File: config.mk
export PLATFORM = asap7
export DESIGN_NAME = fusion_frame_scheduler
export DESIGN_NICKNAME = d
export VERILOG_FILES = /design/src/rtl/fusion_sched_pkg.sv /design/src/rtl/fusion_sat_counter.sv /design/src/rtl/fusion_frame_scheduler.sv
export SDC_FILE = /design/constraint.sdc
export NUM_CORES = 1
export LEC_CHECK = 0
export ABC_AREA = 1
export BUFFER_PORTS_ARGS = -buffer_cell BUFx3_ASAP7_75t_R
export CORE_MARGIN = 0.5
export CORE_UTILIZATION = 50
export CORNER = TC
export DETAILED_ROUTE_END_ITERATION = 6
export PLACE_DENSITY = 0.75
export SLEW_MARGIN = 20
export SYNTH_ARGS = -nofsm -noshare
export SYNTH_HDL_FRONTEND = slang
export SYNTH_HIERARCHICAL = 1
export SYNTH_MINIMUM_KEEP_SIZE = 0
export SYNTH_SLANG_ARGS = --single-unit
File: constraint.sdc
# times in ps, capacitances in fF
create_clock -name clk -period 484 [get_ports clk]
set_clock_uncertainty 10 [all_clocks]
set_input_delay 72.6 -clock clk [delete_from_list [all_inputs] [get_ports clk]]
set_output_delay 72.6 -clock clk [all_outputs]
set_load 2 [all_outputs]
File: src/rtl/fusion_sched_pkg.sv
// Shared types and constants for the fusion frame scheduler.
//   sched_state_e  : scheduler FSM states
//   frame_status_e : per-frame completion status reported with frame_done
//   ERR_*          : bit positions inside the sticky error_flags vector
//   SENSOR_*       : bit positions inside sensor_valid / fuse_mask
package fusion_sched_pkg;

  typedef enum logic [1:0] {
    IDLE    = 2'd0,
    COLLECT = 2'd1,
    LAUNCH  = 2'd2,
    WAIT    = 2'd3
  } sched_state_e;

  typedef enum logic [1:0] {
    STATUS_OK       = 2'd0,
    STATUS_PIPE_ERR = 2'd1,
    STATUS_TIMEOUT  = 2'd2
  } frame_status_e;

  localparam int NUM_ERR     = 4;
  localparam int ERR_DROP    = 0;
  localparam int ERR_TIMEOUT = 1;
  localparam int ERR_OVERRUN = 2;
  localparam int ERR_PIPE    = 3;

  localparam int SENSOR_CAM   = 0;
  localparam int SENSOR_LIDAR = 1;
  localparam int SENSOR_RADAR = 2;
  localparam int SENSOR_IMU   = 3;

endpackage

File: src/rtl/fusion_sat_counter.sv
// Saturating up-counter used for the frame statistics.
//   clk, rst_n : clock, asynchronous active-low reset
//   inc        : count one event this cycle
//   clr        : synchronous clear (wins over inc)
//   count      : current value, sticks at all-ones
module fusion_sat_counter #(
  parameter int WIDTH = 16
) (
  input  logic             clk,
  input  logic             rst_n,
  input  logic             inc,
  input  logic             clr,
  output logic [WIDTH-1:0] count
);

  always_ff @(posedge clk or negedge rst_n) begin
    if (!rst_n) begin
      count <= '0;
    end else if (clr) begin
      count <= '0;
    end else if (inc && (count != '1)) begin
      count <= count + WIDTH'(1);
    end
  end

endmodule

File: src/rtl/fusion_frame_scheduler.sv
// Frame scheduler for the multi-sensor fusion pipeline.
// Collects per-sensor valid strobes inside a bounded window, launches the
// pipeline once per frame, waits for completion (with timeout) and reports
// per-frame status, sticky errors and saturating frame counters.
//   enable / clear_errors          : scheduler enable, sticky-error clear pulse
//   sensor_valid / timestamp       : decoder strobes and free-running time
//   pipe_done / pipe_error         : pipeline completion and its error flags
//   fuse_start / fuse_mask/fuse_ts : launch pulse plus frame descriptor
//   busy / frame_done/frame_status : activity, end-of-frame pulse and status
//   error_flags                    : sticky {pipe_err, overrun, timeout, drop}
//   frames_fused / frames_dropped  : saturating frame counters
module fusion_frame_scheduler
  import fusion_sched_pkg::*;
#(
  parameter int                     NUM_SENSORS   = 4,
  parameter logic [NUM_SENSORS-1:0] REQUIRED_MASK = 4'b0111,
  parameter int                     WINDOW_CYCLES = 1024,
  parameter int                     PIPE_TIMEOUT  = 4096,
  parameter int                     TS_W          = 64,
  parameter int                     CNT_W         = 16
) (
  input  logic                   clk,
  input  logic                   rst_n,
  input  logic                   enable,
  input  logic                   clear_errors,
  input  logic [NUM_SENSORS-1:0] sensor_valid,
  input  logic [TS_W-1:0]        timestamp,
  input  logic                   pipe_done,
  input  logic [7:0]             pipe_error,
  output logic                   fuse_start,
  output logic [NUM_SENSORS-1:0] fuse_mask,
  output logic [TS_W-1:0]        fuse_ts,
  output logic                   busy,
  output logic                   frame_done,
  output logic [1:0]             frame_status,
  output logic [NUM_ERR-1:0]     error_flags,
  output logic [CNT_W-1:0]       frames_fused,
  output logic [CNT_W-1:0]       frames_dropped
);

  localparam int              WIN_W    = $clog2(WINDOW_CYCLES);
  localparam int              TO_W     = $clog2(PIPE_TIMEOUT);
  localparam logic [WIN_W-1:0] WIN_LAST = WIN_W'(WINDOW_CYCLES - 1);
  localparam logic [TO_W-1:0]  TO_LAST  = TO_W'(PIPE_TIMEOUT - 1);

  sched_state_e           state;
  logic [WIN_W-1:0]       win_cnt;
  logic [TO_W-1:0]        to_cnt;
  logic [NUM_SENSORS-1:0] merged_mask;
  logic                   req_met;
  logic                   drop_now;
  logic                   done_now;
  logic [NUM_ERR-1:0]     err_set;

  always_comb begin
    // NOTE: every variable gets a default first so no path through this block leaves it unassigned (no latch).
    err_set     = '0;
    merged_mask = fuse_mask | sensor_valid;
    req_met     = (merged_mask & REQUIRED_MASK) == REQUIRED_MASK;
    // Launch takes priority over window expiry in the same cycle.
    drop_now    = (state == COLLECT) && enable && !req_met && (win_cnt == WIN_LAST);
    done_now    = (state == WAIT) && (pipe_done || (to_cnt == TO_LAST));

    err_set[ERR_DROP]    = drop_now;
    err_set[ERR_TIMEOUT] = (state == WAIT) && !pipe_done && (to_cnt == TO_LAST);
    // Strobes arriving while a frame is in flight are lost; flag them.
    err_set[ERR_OVERRUN] = ((state == LAUNCH) || (state == WAIT)) && (|sensor_valid);
    err_set[ERR_PIPE]    = (state == WAIT) && pipe_done && (|pipe_error);
  end

  // NOTE: sequential state uses non-blocking assignments so every register samples pre-edge values.
  always_ff @(posedge clk or negedge rst_n) begin
    if (!rst_n) begin
      state        <= IDLE;
      win_cnt      <= '0;
      to_cnt       <= '0;
      fuse_start   <= 1'b0;
      fuse_mask    <= '0;
      fuse_ts      <= '0;
      busy         <= 1'b0;
      frame_done   <= 1'b0;
      frame_status <= STATUS_OK;
      error_flags  <= '0;
    end else begin
      fuse_start  <= 1'b0;
      frame_done  <= 1'b0;
      // A new error raised in the clearing cycle survives the clear.
      error_flags <= (clear_errors ? '0 : error_flags) | err_set;

      unique case (state)
        IDLE: begin
          if (enable && (|sensor_valid)) begin
            fuse_mask <= sensor_valid;
            fuse_ts   <= timestamp;
            win_cnt   <= '0;
            busy      <= 1'b1;
            state     <= COLLECT;
          end
        end
        COLLECT: begin
          if (!enable) begin
            fuse_mask <= '0;
            busy      <= 1'b0;
            state     <= IDLE;
          end else if (req_met) begin
            fuse_mask  <= merged_mask;
            fuse_start <= 1'b1;
            state      <= LAUNCH;
          end else if (win_cnt == WIN_LAST) begin
            fuse_mask <= merged_mask;
            busy      <= 1'b0;
            state     <= IDLE;
          end else begin
            fuse_mask <= merged_mask;
            win_cnt   <= win_cnt + WIN_W'(1);
          end
        end
        LAUNCH: begin
          to_cnt <= '0;
          state  <= WAIT;
        end
        WAIT: begin
          // enable is deliberately ignored: a running pipeline is never aborted.
          if (pipe_done) begin
            frame_done   <= 1'b1;
            frame_status <= (|pipe_error) ? STATUS_PIPE_ERR : STATUS_OK;
            busy         <= 1'b0;
            state        <= IDLE;
          end else if (to_cnt == TO_LAST) begin
            frame_done   <= 1'b1;
            frame_status <= STATUS_TIMEOUT;
            busy         <= 1'b0;
            state        <= IDLE;
          end else begin
            to_cnt <= to_cnt + TO_W'(1);
          end
        end
        default: state <= IDLE;
      endcase
    end
  end

  fusion_sat_counter #(.WIDTH(CNT_W)) u_fused_cnt (
    .clk   (clk),
    .rst_n (rst_n),
    .inc   (done_now),
    .clr   (1'b0),
    .count (frames_fused)
  );

  fusion_sat_counter #(.WIDTH(CNT_W)) u_dropped_cnt (
    .clk   (clk),
    .rst_n (rst_n),
    .inc   (drop_now),
    .clr   (1'b0),
    .count (frames_dropped)
  );

endmodule

==> flow_summary_export.csv, run 1 <==
group,metric,value,unit
timing,grt_setup_unrepaired,"no",
yosys,synth_area,113,µm²
yosys,ys_seq_area_share,44.5,%
clock_tree,cts_made_buffers,17,
pwr,power_frac_comb,45.4,%
setup_path,path_max_fanout,11,
timing,timing.final.crit_share,87.0,%
yosys,ys.flop_type,"DFFASRHQNx1",
global_routing,grt_overflow,0,
clock_tree,cts.clk_slew.worst_paths,15,ps
timing,slew_headroom,21.2,%
global_routing,grt_max_degree,81,
finish,syn2layout_area_growth,29.4,%
timing,finalSetupViolCount,0,
setup_path,cpMaxStageDelayCell,"DFFASRHQNx1",
hold_path,hold_path_depth,3,
finish,nFillCells,1245,
clock_tree,cts_resized,0,
setup_path,crit_path_cell_trace,"NOR2x2 > NAND2x2 > NOR2x2 > NAND2x2 > AOI21x1 > INVx1 > AOI21x1 > BUFx6f > XOR2x2 > NOR2x1",
hold_path,hold_class,"in -> reg",
clock_tree,htree_levels,4,
placement,place_area,137,µm²
pwr,vdd_drop_max,3.82,mV
pwr,p_int,0.948,mW
floorplan,core-area,223,µm²
finish,final_layout_size_suffix_gt1_share,36.1,%
finish,layout_commonest_cell,"BUFx3",
clock_tree,cts.path.max_buffers,2,
drt,firstDrtPassIters,2,
setup_path,cp.arrival,474,ps
setup_path,worst-r2r-cell-count,10,
hold_path,whs_endpoint,"error_flags[3]",
floorplan,die-area,258,µm²
drt,drtIter0Drc,82,
setup_path,worst_setup_path_end_kind,"flop",
clock_tree,cts.sinks,133,
setup_path,cp-start-kind,"flop",
yosys,ys_warn_count,34,
placement,routabilityCongestion,0.553,
placement,post-dp-hpwl,1680,µm
clock_tree,cts_tree,"built",
drt,drc,0,
job,cap_violations,0,
pwr,p_leak,107,nW
finish,fin_util,65.8,%
floorplan,pin_count,190,
drt,postRouteAntennaNets,0,
setup_path,rr_endpoint,"u_fused_cnt/count[0]",
setup_path,cp.required,537,ps
pwr,p_clk_share,23.1,%
clock_tree,ctsRootBufferMaster,"BUFx4",
timing,fin_setup_tns,0,ps
timing,fmax,2380,MHz
drt,vias,8188,
yosys,syn_inst,822,
timing,hold_violations,0,
finish,design_area,147,µm²
run_status,status,"complete, no violations",
clock_tree,clk-insertion-delay-late,85,ps
setup_path,max_stage_delay,84,ps
global_routing,grt_usage,10.9,%
pwr,swShare,36.1,%
placement,port_buffers,189,
yosys,ys_ff_latch,133,
setup_path,r2r_start,"to_cnt[0]",
yosys,synthArstFlopShare,100,%
hold_path,worstHoldStart,"clear_errors",
finish,num_antenna_cells,0,
finish,final_nets,1289,
global_routing,grt_pass1_vias,7949,
finish,final_cell_mix,"BUFx3, INVx1, DFFASRHQNx1, TIEHIx1, NAND2x1",
timing,min_period,421,ps
drt,via_per_inst,6.15,
pwr,p_per_area,10100,nW/µm²
global_routing,grt_pass1_wl,3670,µm
timing,worstMarginPinSlew,252,ps
setup_path,timing_worst_setup_path_type,"reg -> reg",
floorplan,die_w,16.1,µm
setup_path,reg2reg_slack,63,ps
timing,maxSlewViolCount,0,
pwr,switchingPower,0.536,mW
floorplan,die_height,16.1,µm
yosys,synth.distinct_cells,37,
yosys,synth_area_per_cell,0.138,µm²
floorplan,fp-row-count,55,
floorplan,start_util,50.9,%
drt,wl_per_cell,1.70,µm
pwr,p_seq_share,31.6,%
drt,routed_wirelength,2260,µm
## flip-flops by register name, summed over array words and instances, names as in the netlist
register             cells
busy                     1
error_flags              4
frame_done               1
frame_status             2
fuse_mask                4
fuse_start               1
fuse_ts                 64
state                    2
to_cnt                  12
u_dropped_cnt/count     16
u_fused_cnt/count       16
win_cnt                 10
## worst max-delay path by stage
stage               startpoint  slack [ps]  cells after the start               endpoint
floorplan            to_cnt[0]         112                     10  u_fused_cnt/count[14]
global placement     to_cnt[0]          80                     10   u_fused_cnt/count[0]
detailed placement   to_cnt[0]          75                     10   u_fused_cnt/count[0]
CTS                  to_cnt[0]          67                     10   u_fused_cnt/count[0]
global route         to_cnt[0]          49                     10   u_fused_cnt/count[0]
finish               to_cnt[0]          63                     10   u_fused_cnt/count[0]
## synthesized netlist by cell type, drive strengths merged, types with 12 or more instances
library cell | count | area, µm²
AND2 | 74 | 6.47
INV | 152 | 6.95
XOR2 | 14 | 2.25
NOR2 | 88 | 8.57
NAND3 | 12 | 2.06
BUF | 26 | 3.15
AND3 | 13 | 1.14
DFFASRHQN | 133 | 50.4
NOR3 | 15 | 2.41
OAI21 | 41 | 4.78
AOI21 | 50 | 5.83
NAND2 | 94 | 9.10
AO21 | 78 | 6.84
## metrics by stage
| stage | worst slack (ps) | total power [mW] | std cells | hold WS (ps) |
|---|---|---|---|---|
| 2_1_floorplan | 112 | 0.944 | 953 | 41.4 |
| 3_3_place_gp | 80.2 | 1.13 | 1233 | 46.5 |
| 3_5_place_dp | 74.6 | 1.14 | 1233 | 47.7 |
| 4_1_cts | 66.7 | 1.49 | 1330 | 2.22 |
| 5_1_grt | 48.5 | 1.53 | 1331 | 0.177 |
| 6_report | 63.0 | 1.48 | 1331 | 6.08 |
## power groups by stage
stage,logic [mW],clock network [mW],registers (mW)
after floorplan,0.477,0,0.467
after detailed placement,0.664,0,0.475
final,0.673,0.342,0.468
after CTS,0.675,0.347,0.469
after global routing,0.703,0.357,0.473
after global placement,0.660,0,0.473
## layout make-up
class | count | area (µm²) | share of cell area [%]
multi-input cells | 507 | 52.7 | 35.9
flip-flops and latches | 133 | 50.4 | 34.3
repair buffers | 262 | 22.2 | 15.1
inverters | 152 | 6.95 | 4.74
tie cells | 135 | 5.90 | 4.02
clock buffers | 24 | 4.67 | 3.18
well taps | 110 | 3.21 | 2.19
clock inverters | 8 | 0.700 | 0.477
## cell families after synthesis
kind of cell    after synthesis  synth area share, %
buf+inv                     178                 8.91
simple gates                305                 27.0
compound gates              186                 17.3
xor+xnor                     16                 2.26
flops                       133                 44.5
other cells                   4                0.154
## critical path, delay by kind of cell (launching register included)
kind	cells	cell delay [ps]
AO/OA/AOI/OAI	2	89
XOR/XNOR	1	32
AND/OR/NAND/NOR	5	108
flip-flops	1	84
buffers and inverters	2	70
## metal layers
layer	vias to the layer above	wire length (µm)	track usage (%)
M5	0	99	3.51
M6	0	0	0
M7	-	0	0
M1	3175	-	-
M2	4398	824	24.5
M4	156	172	2.78
M3	459	1160	22.7
## repair_timing
item / CTS / global route
hold endpoints to repair: 65 / 1
hold buffers: 65 / 1
setup buffers: 0 / 0
Note: power is estimated with default switching activity, not from simulation.
==> run 2, diff against run 1 <==
Settings changed: PLACE_DENSITY 0.75 to 0.76, SYNTH_HIERARCHICAL 1 to unset, SYNTH_MINIMUM_KEEP_SIZE 0 to unset.
==> flow_summary_export.csv, run 2 <==
group,metric,value,unit
run_status,status,"finished with violations",
run_status,violations,"hold timing",
clock_tree,cts.path.max_buffers,2,
finish,layout_commonest_cell,"BUFx3",
setup_path,worst-r2r-cell-count,7,
clock_tree,cts_made_buffers,17,
finish,syn2layout_area_growth,27.5,%
yosys,synthTopCellsByCount,"INVx1, DFFASRHQNx1, AO21x1, AND3x1, NOR2x1",
global_routing,grt_pass1_wl,3440,µm
drt,postRouteAntennaNets,0,
clock_tree,clk-insertion-delay-late,84,ps
finish,nFillCells,1132,
drt,drc,0,
job,cap_violations,0,
finish,largestRegisters,"fuse_ts x64, u_dropped_cnt.count x16, u_fused_cnt.count x16",
yosys,synth.distinct_cells,33,
finish,regMostFlops,"fuse_ts",
pwr,p_leak,99.9,nW
yosys,ys_warn_count,1,
yosys,synth.most_common_cell,"INVx1",
timing,worstMarginPinSlew,240,ps
drt,drtIter0Drc,229,
setup_path,worst_setup_path_end_kind,"flop",
drt,via_per_inst,6.40,
placement,dp_slack,109,ps
timing,slew_headroom,25.1,%
drt,wl_per_cell,1.75,µm
finish,final_nets,1165,
timing,whs,-3.31,ps
yosys,ys_seq_area_share,47.8,%
clock_tree,cts_resized,0,
finish,fin_util,64.9,%
finish,largest_register_ffs,64,
timing,hold_violations,3,
drt,firstDrtPassIters,3,
global_routing,grt_overflow,0,
timing,fin_setup_tns,0,ps
timing,min_period,378,ps
yosys,ys_top_cells_by_area,"DFFASRHQNx1, AO21x1, AND3x1",
pwr,vdd_drop_max,3.73,mV
timing,fmax,2650,MHz
clock_tree,cts.sinks,133,
timing,grt_setup_unrepaired,"no",
floorplan,fp-row-count,53,
timing,finalSetupViolCount,0,
clock_tree,cts.clk_slew.worst_paths,17,ps
timing,timing.final.crit_share,78.0,%
setup_path,timing_worst_setup_path_type,"reg -> reg",
floorplan,die-area,241,µm²
setup_path,cp-start-kind,"flop",
pwr,p_per_area,10500,nW/µm²
yosys,synth_top_cell_by_area,"DFFASRHQNx1",
pwr,design_power_total,1.41,mW
setup_path,cp.required,534,ps
clock_tree,htree_levels,4,
yosys,synthArstFlopShare,100,%
global_routing,grt_usage,10.9,%
yosys,synth_area_per_cell,0.138,µm²
placement,port_buffers,189,
finish,num_antenna_cells,0,
setup_path,cp.arrival,427,ps
yosys,ys.flop_type,"DFFASRHQNx1",
placement,place_inst,1170,
yosys,syn_inst,765,
yosys,synth.top_cell.area_share,47.8,%
timing,setup_ws,106,ps
floorplan,core-area,207,µm²
global_routing,grt_pass1_vias,7048,
drt,vias,7697,
finish,final_layout_size_suffix_gt1_share,27.1,%
global_routing,grt_max_degree,78,
timing,maxSlewViolCount,0,
drt,routed_wirelength,2100,µm
yosys,ys_ff_latch,133,
floorplan,die_height,15.5,µm
floorplan,start_util,50.9,%
clock_tree,cts_tree,"built",
yosys,synth_area,105,µm²
finish,final_cells,1203,
floorplan,die_w,15.5,µm
clock_tree,ctsRootBufferMaster,"BUFx4",
placement,routabilityCongestion,0.540,
floorplan,pin_count,190,
finish,final_cell_mix,"BUFx3, INVx1, DFFASRHQNx1, TIEHIx1, AO21x1",
placement,post-dp-hpwl,1560,µm
hold_path,hold_class,"in -> async",
setup_path,path_max_fanout,11,
-- run 2: cell families after synthesis --
family / count (synthesis) / share of synthesized area (%)
simple gates: 268 / 24.1
compound gates: 166 / 16.2
buf+inv: 174 / 8.31
flops: 133 / 47.8
other cells: 1 / 0.0415
xor+xnor: 23 / 3.51
-- run 2: path summary, 6_finish.rpt --
path                                      start                 endpoint  slack [ps]
setup reg to reg           u_fused_cnt.count[0]     u_fused_cnt.count[1]         106
min in group clk                   clear_errors           error_flags[1]           6
setup / recovery           u_fused_cnt.count[0]     u_fused_cnt.count[1]         106
max in group asynchronous                 rst_n  u_dropped_cnt.count[12]         339
hold / removal                            rst_n    u_fused_cnt.count[15]          -3
hold reg to reg                 frame_status[1]          frame_status[1]          46
-- run 2: power by group --
group          switching, mW  internal, mW  leakage (nW)
Sequential            0.0546         0.417          21.4
Clock                  0.144         0.182          7.29
Combinational          0.332         0.277          71.3
Total                  0.531         0.876          99.9
-- run 2: what timing repair did --
action / in CTS / in global routing
setup buffers: 0 / 0
endpoints found under the setup margin: 0 / 0
hold buffers: 1 / 0
endpoints found under the hold margin: 2 / 0
-- run 2: per-layer routing --
metal	up-vias	wire length (µm)	GRT usage, %
M1	2919	-	-
M2	4146	830	27.9
M3	538	965	20.2
M4	94	239	3.01
M5	0	68	2.92
M6	0	0	0
M7	-	0	0
-- run 2: final cells by class --
cell class,count,area [µm²],share of cell area [%]
Clock inverter,12,1.15,0.856
Inverter,146,6.55,4.87
Tap cell,106,3.09,2.30
Timing Repair Buffer,196,17.3,12.8
Multi-Input combinational cell,457,46.2,34.4
Clock buffer,20,3.95,2.94
Sequential cell,133,50.4,37.5
Tie cell,133,5.82,4.33
-- run 2: critical path, stage by stage (launching register included) --
cell         delay (ps)
DFFASRHQNx1          77
NOR2x1               32
NAND3x1              24
NOR2x1               36
NAND3x1              61
NAND2x2              67
INVx3                27
OAI21x1              16
-- run 2: metrics by stage --
stage	cell area [µm²]	hold WS, ps
final	134	-3.31
after global routing	134	1.67
after CTS	134	3.61
after detailed placement	129	47.0
after global placement	129	46.3
after floorplan	111	41.4
==> run 3, diff against run 2 <==
Settings changed: PLACE_DENSITY 0.76 to 0.79.
Clock period 484 ps to 345 ps, I/O delays scaled along.
==> flow_summary_export.csv, run 3 (same netlist as run 2, synthesis figures left out) <==
group,metric,value,unit
setup_path,crit_path_cell_trace,"NOR2x2 > NAND2x2 > NOR2x2 > NAND2x1 > AOI21x1 > NAND2x2 > INVx3 > OAI21x1",
global_routing,grt_pass1_wl,3620,µm
placement,post-dp-hpwl,1590,µm
drt,top_layer_used,"M5",
pwr,p_per_area,14000,nW/µm²
drt,firstDrtPassIters,3,
pwr,power_frac_comb,44.3,%
pwr,vdd_drop_max,4.68,mV
drt,drc,0,
pwr,swShare,38.8,%
hold_path,hold_class,"in -> reg",
pwr,switchingPower,0.779,mW
clock_tree,htree_levels,4,
setup_path,cp.arrival,374,ps
setup_path,worst_setup_path_end_kind,"flop",
finish,syn2layout_area_growth,35.8,%
drt,wl_per_cell,1.73,µm
drt,via_per_inst,6.24,
timing,fin_setup_tns,0,ps
drt,drtIter0Drc,187,
finish,final_layout_size_suffix_gt1_share,33.4,%
clock_tree,clk-insertion-delay-late,86,ps
pwr,p_int,1.23,mW
clock_tree,cts_tree,"built",
drt,vias,8154,
run_status,status,"complete, no violations",
setup_path,cp.required,397,ps
floorplan,core-area,207,µm²
setup_path,cpMaxStageDelayCell,"DFFASRHQNx1",
finish,num_antenna_cells,0,
clock_tree,cts_made_buffers,17,
floorplan,die_height,15.5,µm
pwr,p_leak,110,nW
global_routing,grt_max_degree,67,
timing,worstMarginPinSlew,184,ps
drt,wl_m4,249,µm
timing,grt_setup_unrepaired,"no",
floorplan,fp-row-count,53,
clock_tree,cts.sinks,133,
placement,port_buffers,189,
drt,m2Wirelength,826,µm
floorplan,die-area,241,µm²
pwr,p_seq_share,32.9,%
timing,fmax,3110,MHz
clock_tree,cts_resized,0,
clock_tree,cts.clk_slew.worst_paths,17,ps
timing,setup_ws,23.3,ps
placement,routabilityCongestion,0.550,
finish,layout_commonest_cell,"BUFx3",
global_routing,grt_pass1_vias,7422,
finish,largestRegisters,"fuse_ts x64, u_dropped_cnt.count x16, u_fused_cnt.count x16",
placement,place_inst,1189,
global_routing,grt_overflow,0,
setup_path,max_stage_delay,79,ps
finish,final_cells,1307,
finish,largest_register_ffs,64,
drt,m3_length,1110,µm
finish,regMostFlops,"fuse_ts",
global_routing,grt_usage,11.4,%
setup_path,path_max_fanout,9,
floorplan,start_util,50.9,%
timing,finalSetupViolCount,0,
setup_path,cp-start-kind,"flop",
setup_path,timing_worst_setup_path_type,"reg -> reg",
finish,final_nets,1269,
timing,maxSlewViolCount,0,
floorplan,die_w,15.5,µm
finish,final_cell_mix,"BUFx3, INVx1, DFFASRHQNx1, TIEHIx1, AO21x1",
clock_tree,cts.path.max_buffers,2,
drt,postRouteAntennaNets,0,
timing,hold_violations,0,
floorplan,pin_count,190,
clock_tree,ctsRootBufferMaster,"BUFx4",
timing,timing.final.crit_share,93.2,%
placement,dp_slack,16.1,ps
timing,slew_headroom,42.4,%
job,cap_violations,0,
timing,min_period,322,ps
drt,routed_wirelength,2260,µm
pwr,p_clk_share,22.8,%
run 3: cell count changes in the layout (fill, tap and decap cells not counted), sizes merged:
cell     delta
CKINVDC     +3
BUF       +101
run 3: worst max-delay path, delay by kind of cell (launching register included):
kind,cells,cell delay (ps)
DFF,1,79
buffers and inverters,1,24
and+or+nand+nor,5,147
AOI/OAI and AO/OA,2,33
run 3: worst paths after layout:
check / start / end / slack (ps) / depth (start not counted)
worst min-delay path: sensor_valid[2] / error_flags[2] / 3 / 4
worst max-delay path: to_cnt[0] / u_fused_cnt.count[5] / 23 / 8
max in group asynchronous: rst_n / fuse_ts[45] / 193 / 4
worst min register to register: error_flags[1] / error_flags[1] / 47 / 1
min in group asynchronous: rst_n / u_fused_cnt.count[5] / 7 / 3
worst max register to register: to_cnt[0] / u_fused_cnt.count[5] / 23 / 8
run 3: area by class of cell:
type                            count  area (µm²)
Multi-Input combinational cell    457        46.2
Clock inverter                     15        2.32
Timing Repair Buffer              300        25.4
Inverter                          146        6.55
Fill cell                        1034        63.9
Tap cell                          106        3.09
Sequential cell                   133        50.4
Clock buffer                       17        3.37
Tie cell                          133        5.82
run 3: metrics by stage:
| stage | hold slack, ps | util, % | power, mW | instance area, µm² |
|---|---|---|---|---|
| 2_1_floorplan | 20.6 | - | 1.25 | 111 |
| 3_3_place_gp | 47.0 | 63.3 | 1.53 | 131 |
| 3_5_place_dp | 47.5 | 63.3 | 1.53 | 131 |
| 4_1_cts | 1.41 | 68.7 | 2.01 | 142 |
| 5_1_grt | -0.107 | 69.1 | 2.07 | 143 |
| 6_report | 2.93 | 69.1 | 2.01 | 143 |
run 3: power by group through the flow:
stage / combinational, mW / clock, mW / sequential [mW]
after floorplan: 0.585 / 0 / 0.661
after global placement: 0.859 / 0 / 0.666
after detailed placement: 0.863 / 0 / 0.670
after CTS: 0.884 / 0.463 / 0.660
after global routing: 0.927 / 0.478 / 0.667
final: 0.889 / 0.459 / 0.660
run 3: metal layers:
layer	vias up	global-route usage, %
M1	3127	-
M2	4366	28.0
M3	554	22.1
M4	107	3.41
M5	0	3.07
M6	0	0
M7	-	0
run 3: timing repair:
| action | in CTS | in global routing |
|---|---|---|
| hold endpoints to repair | 127 | 8 |
| setup buffers | 0 | 3 |
| hold buffers | 75 | 8 |
| endpoints found under the setup margin | 0 | 2 |
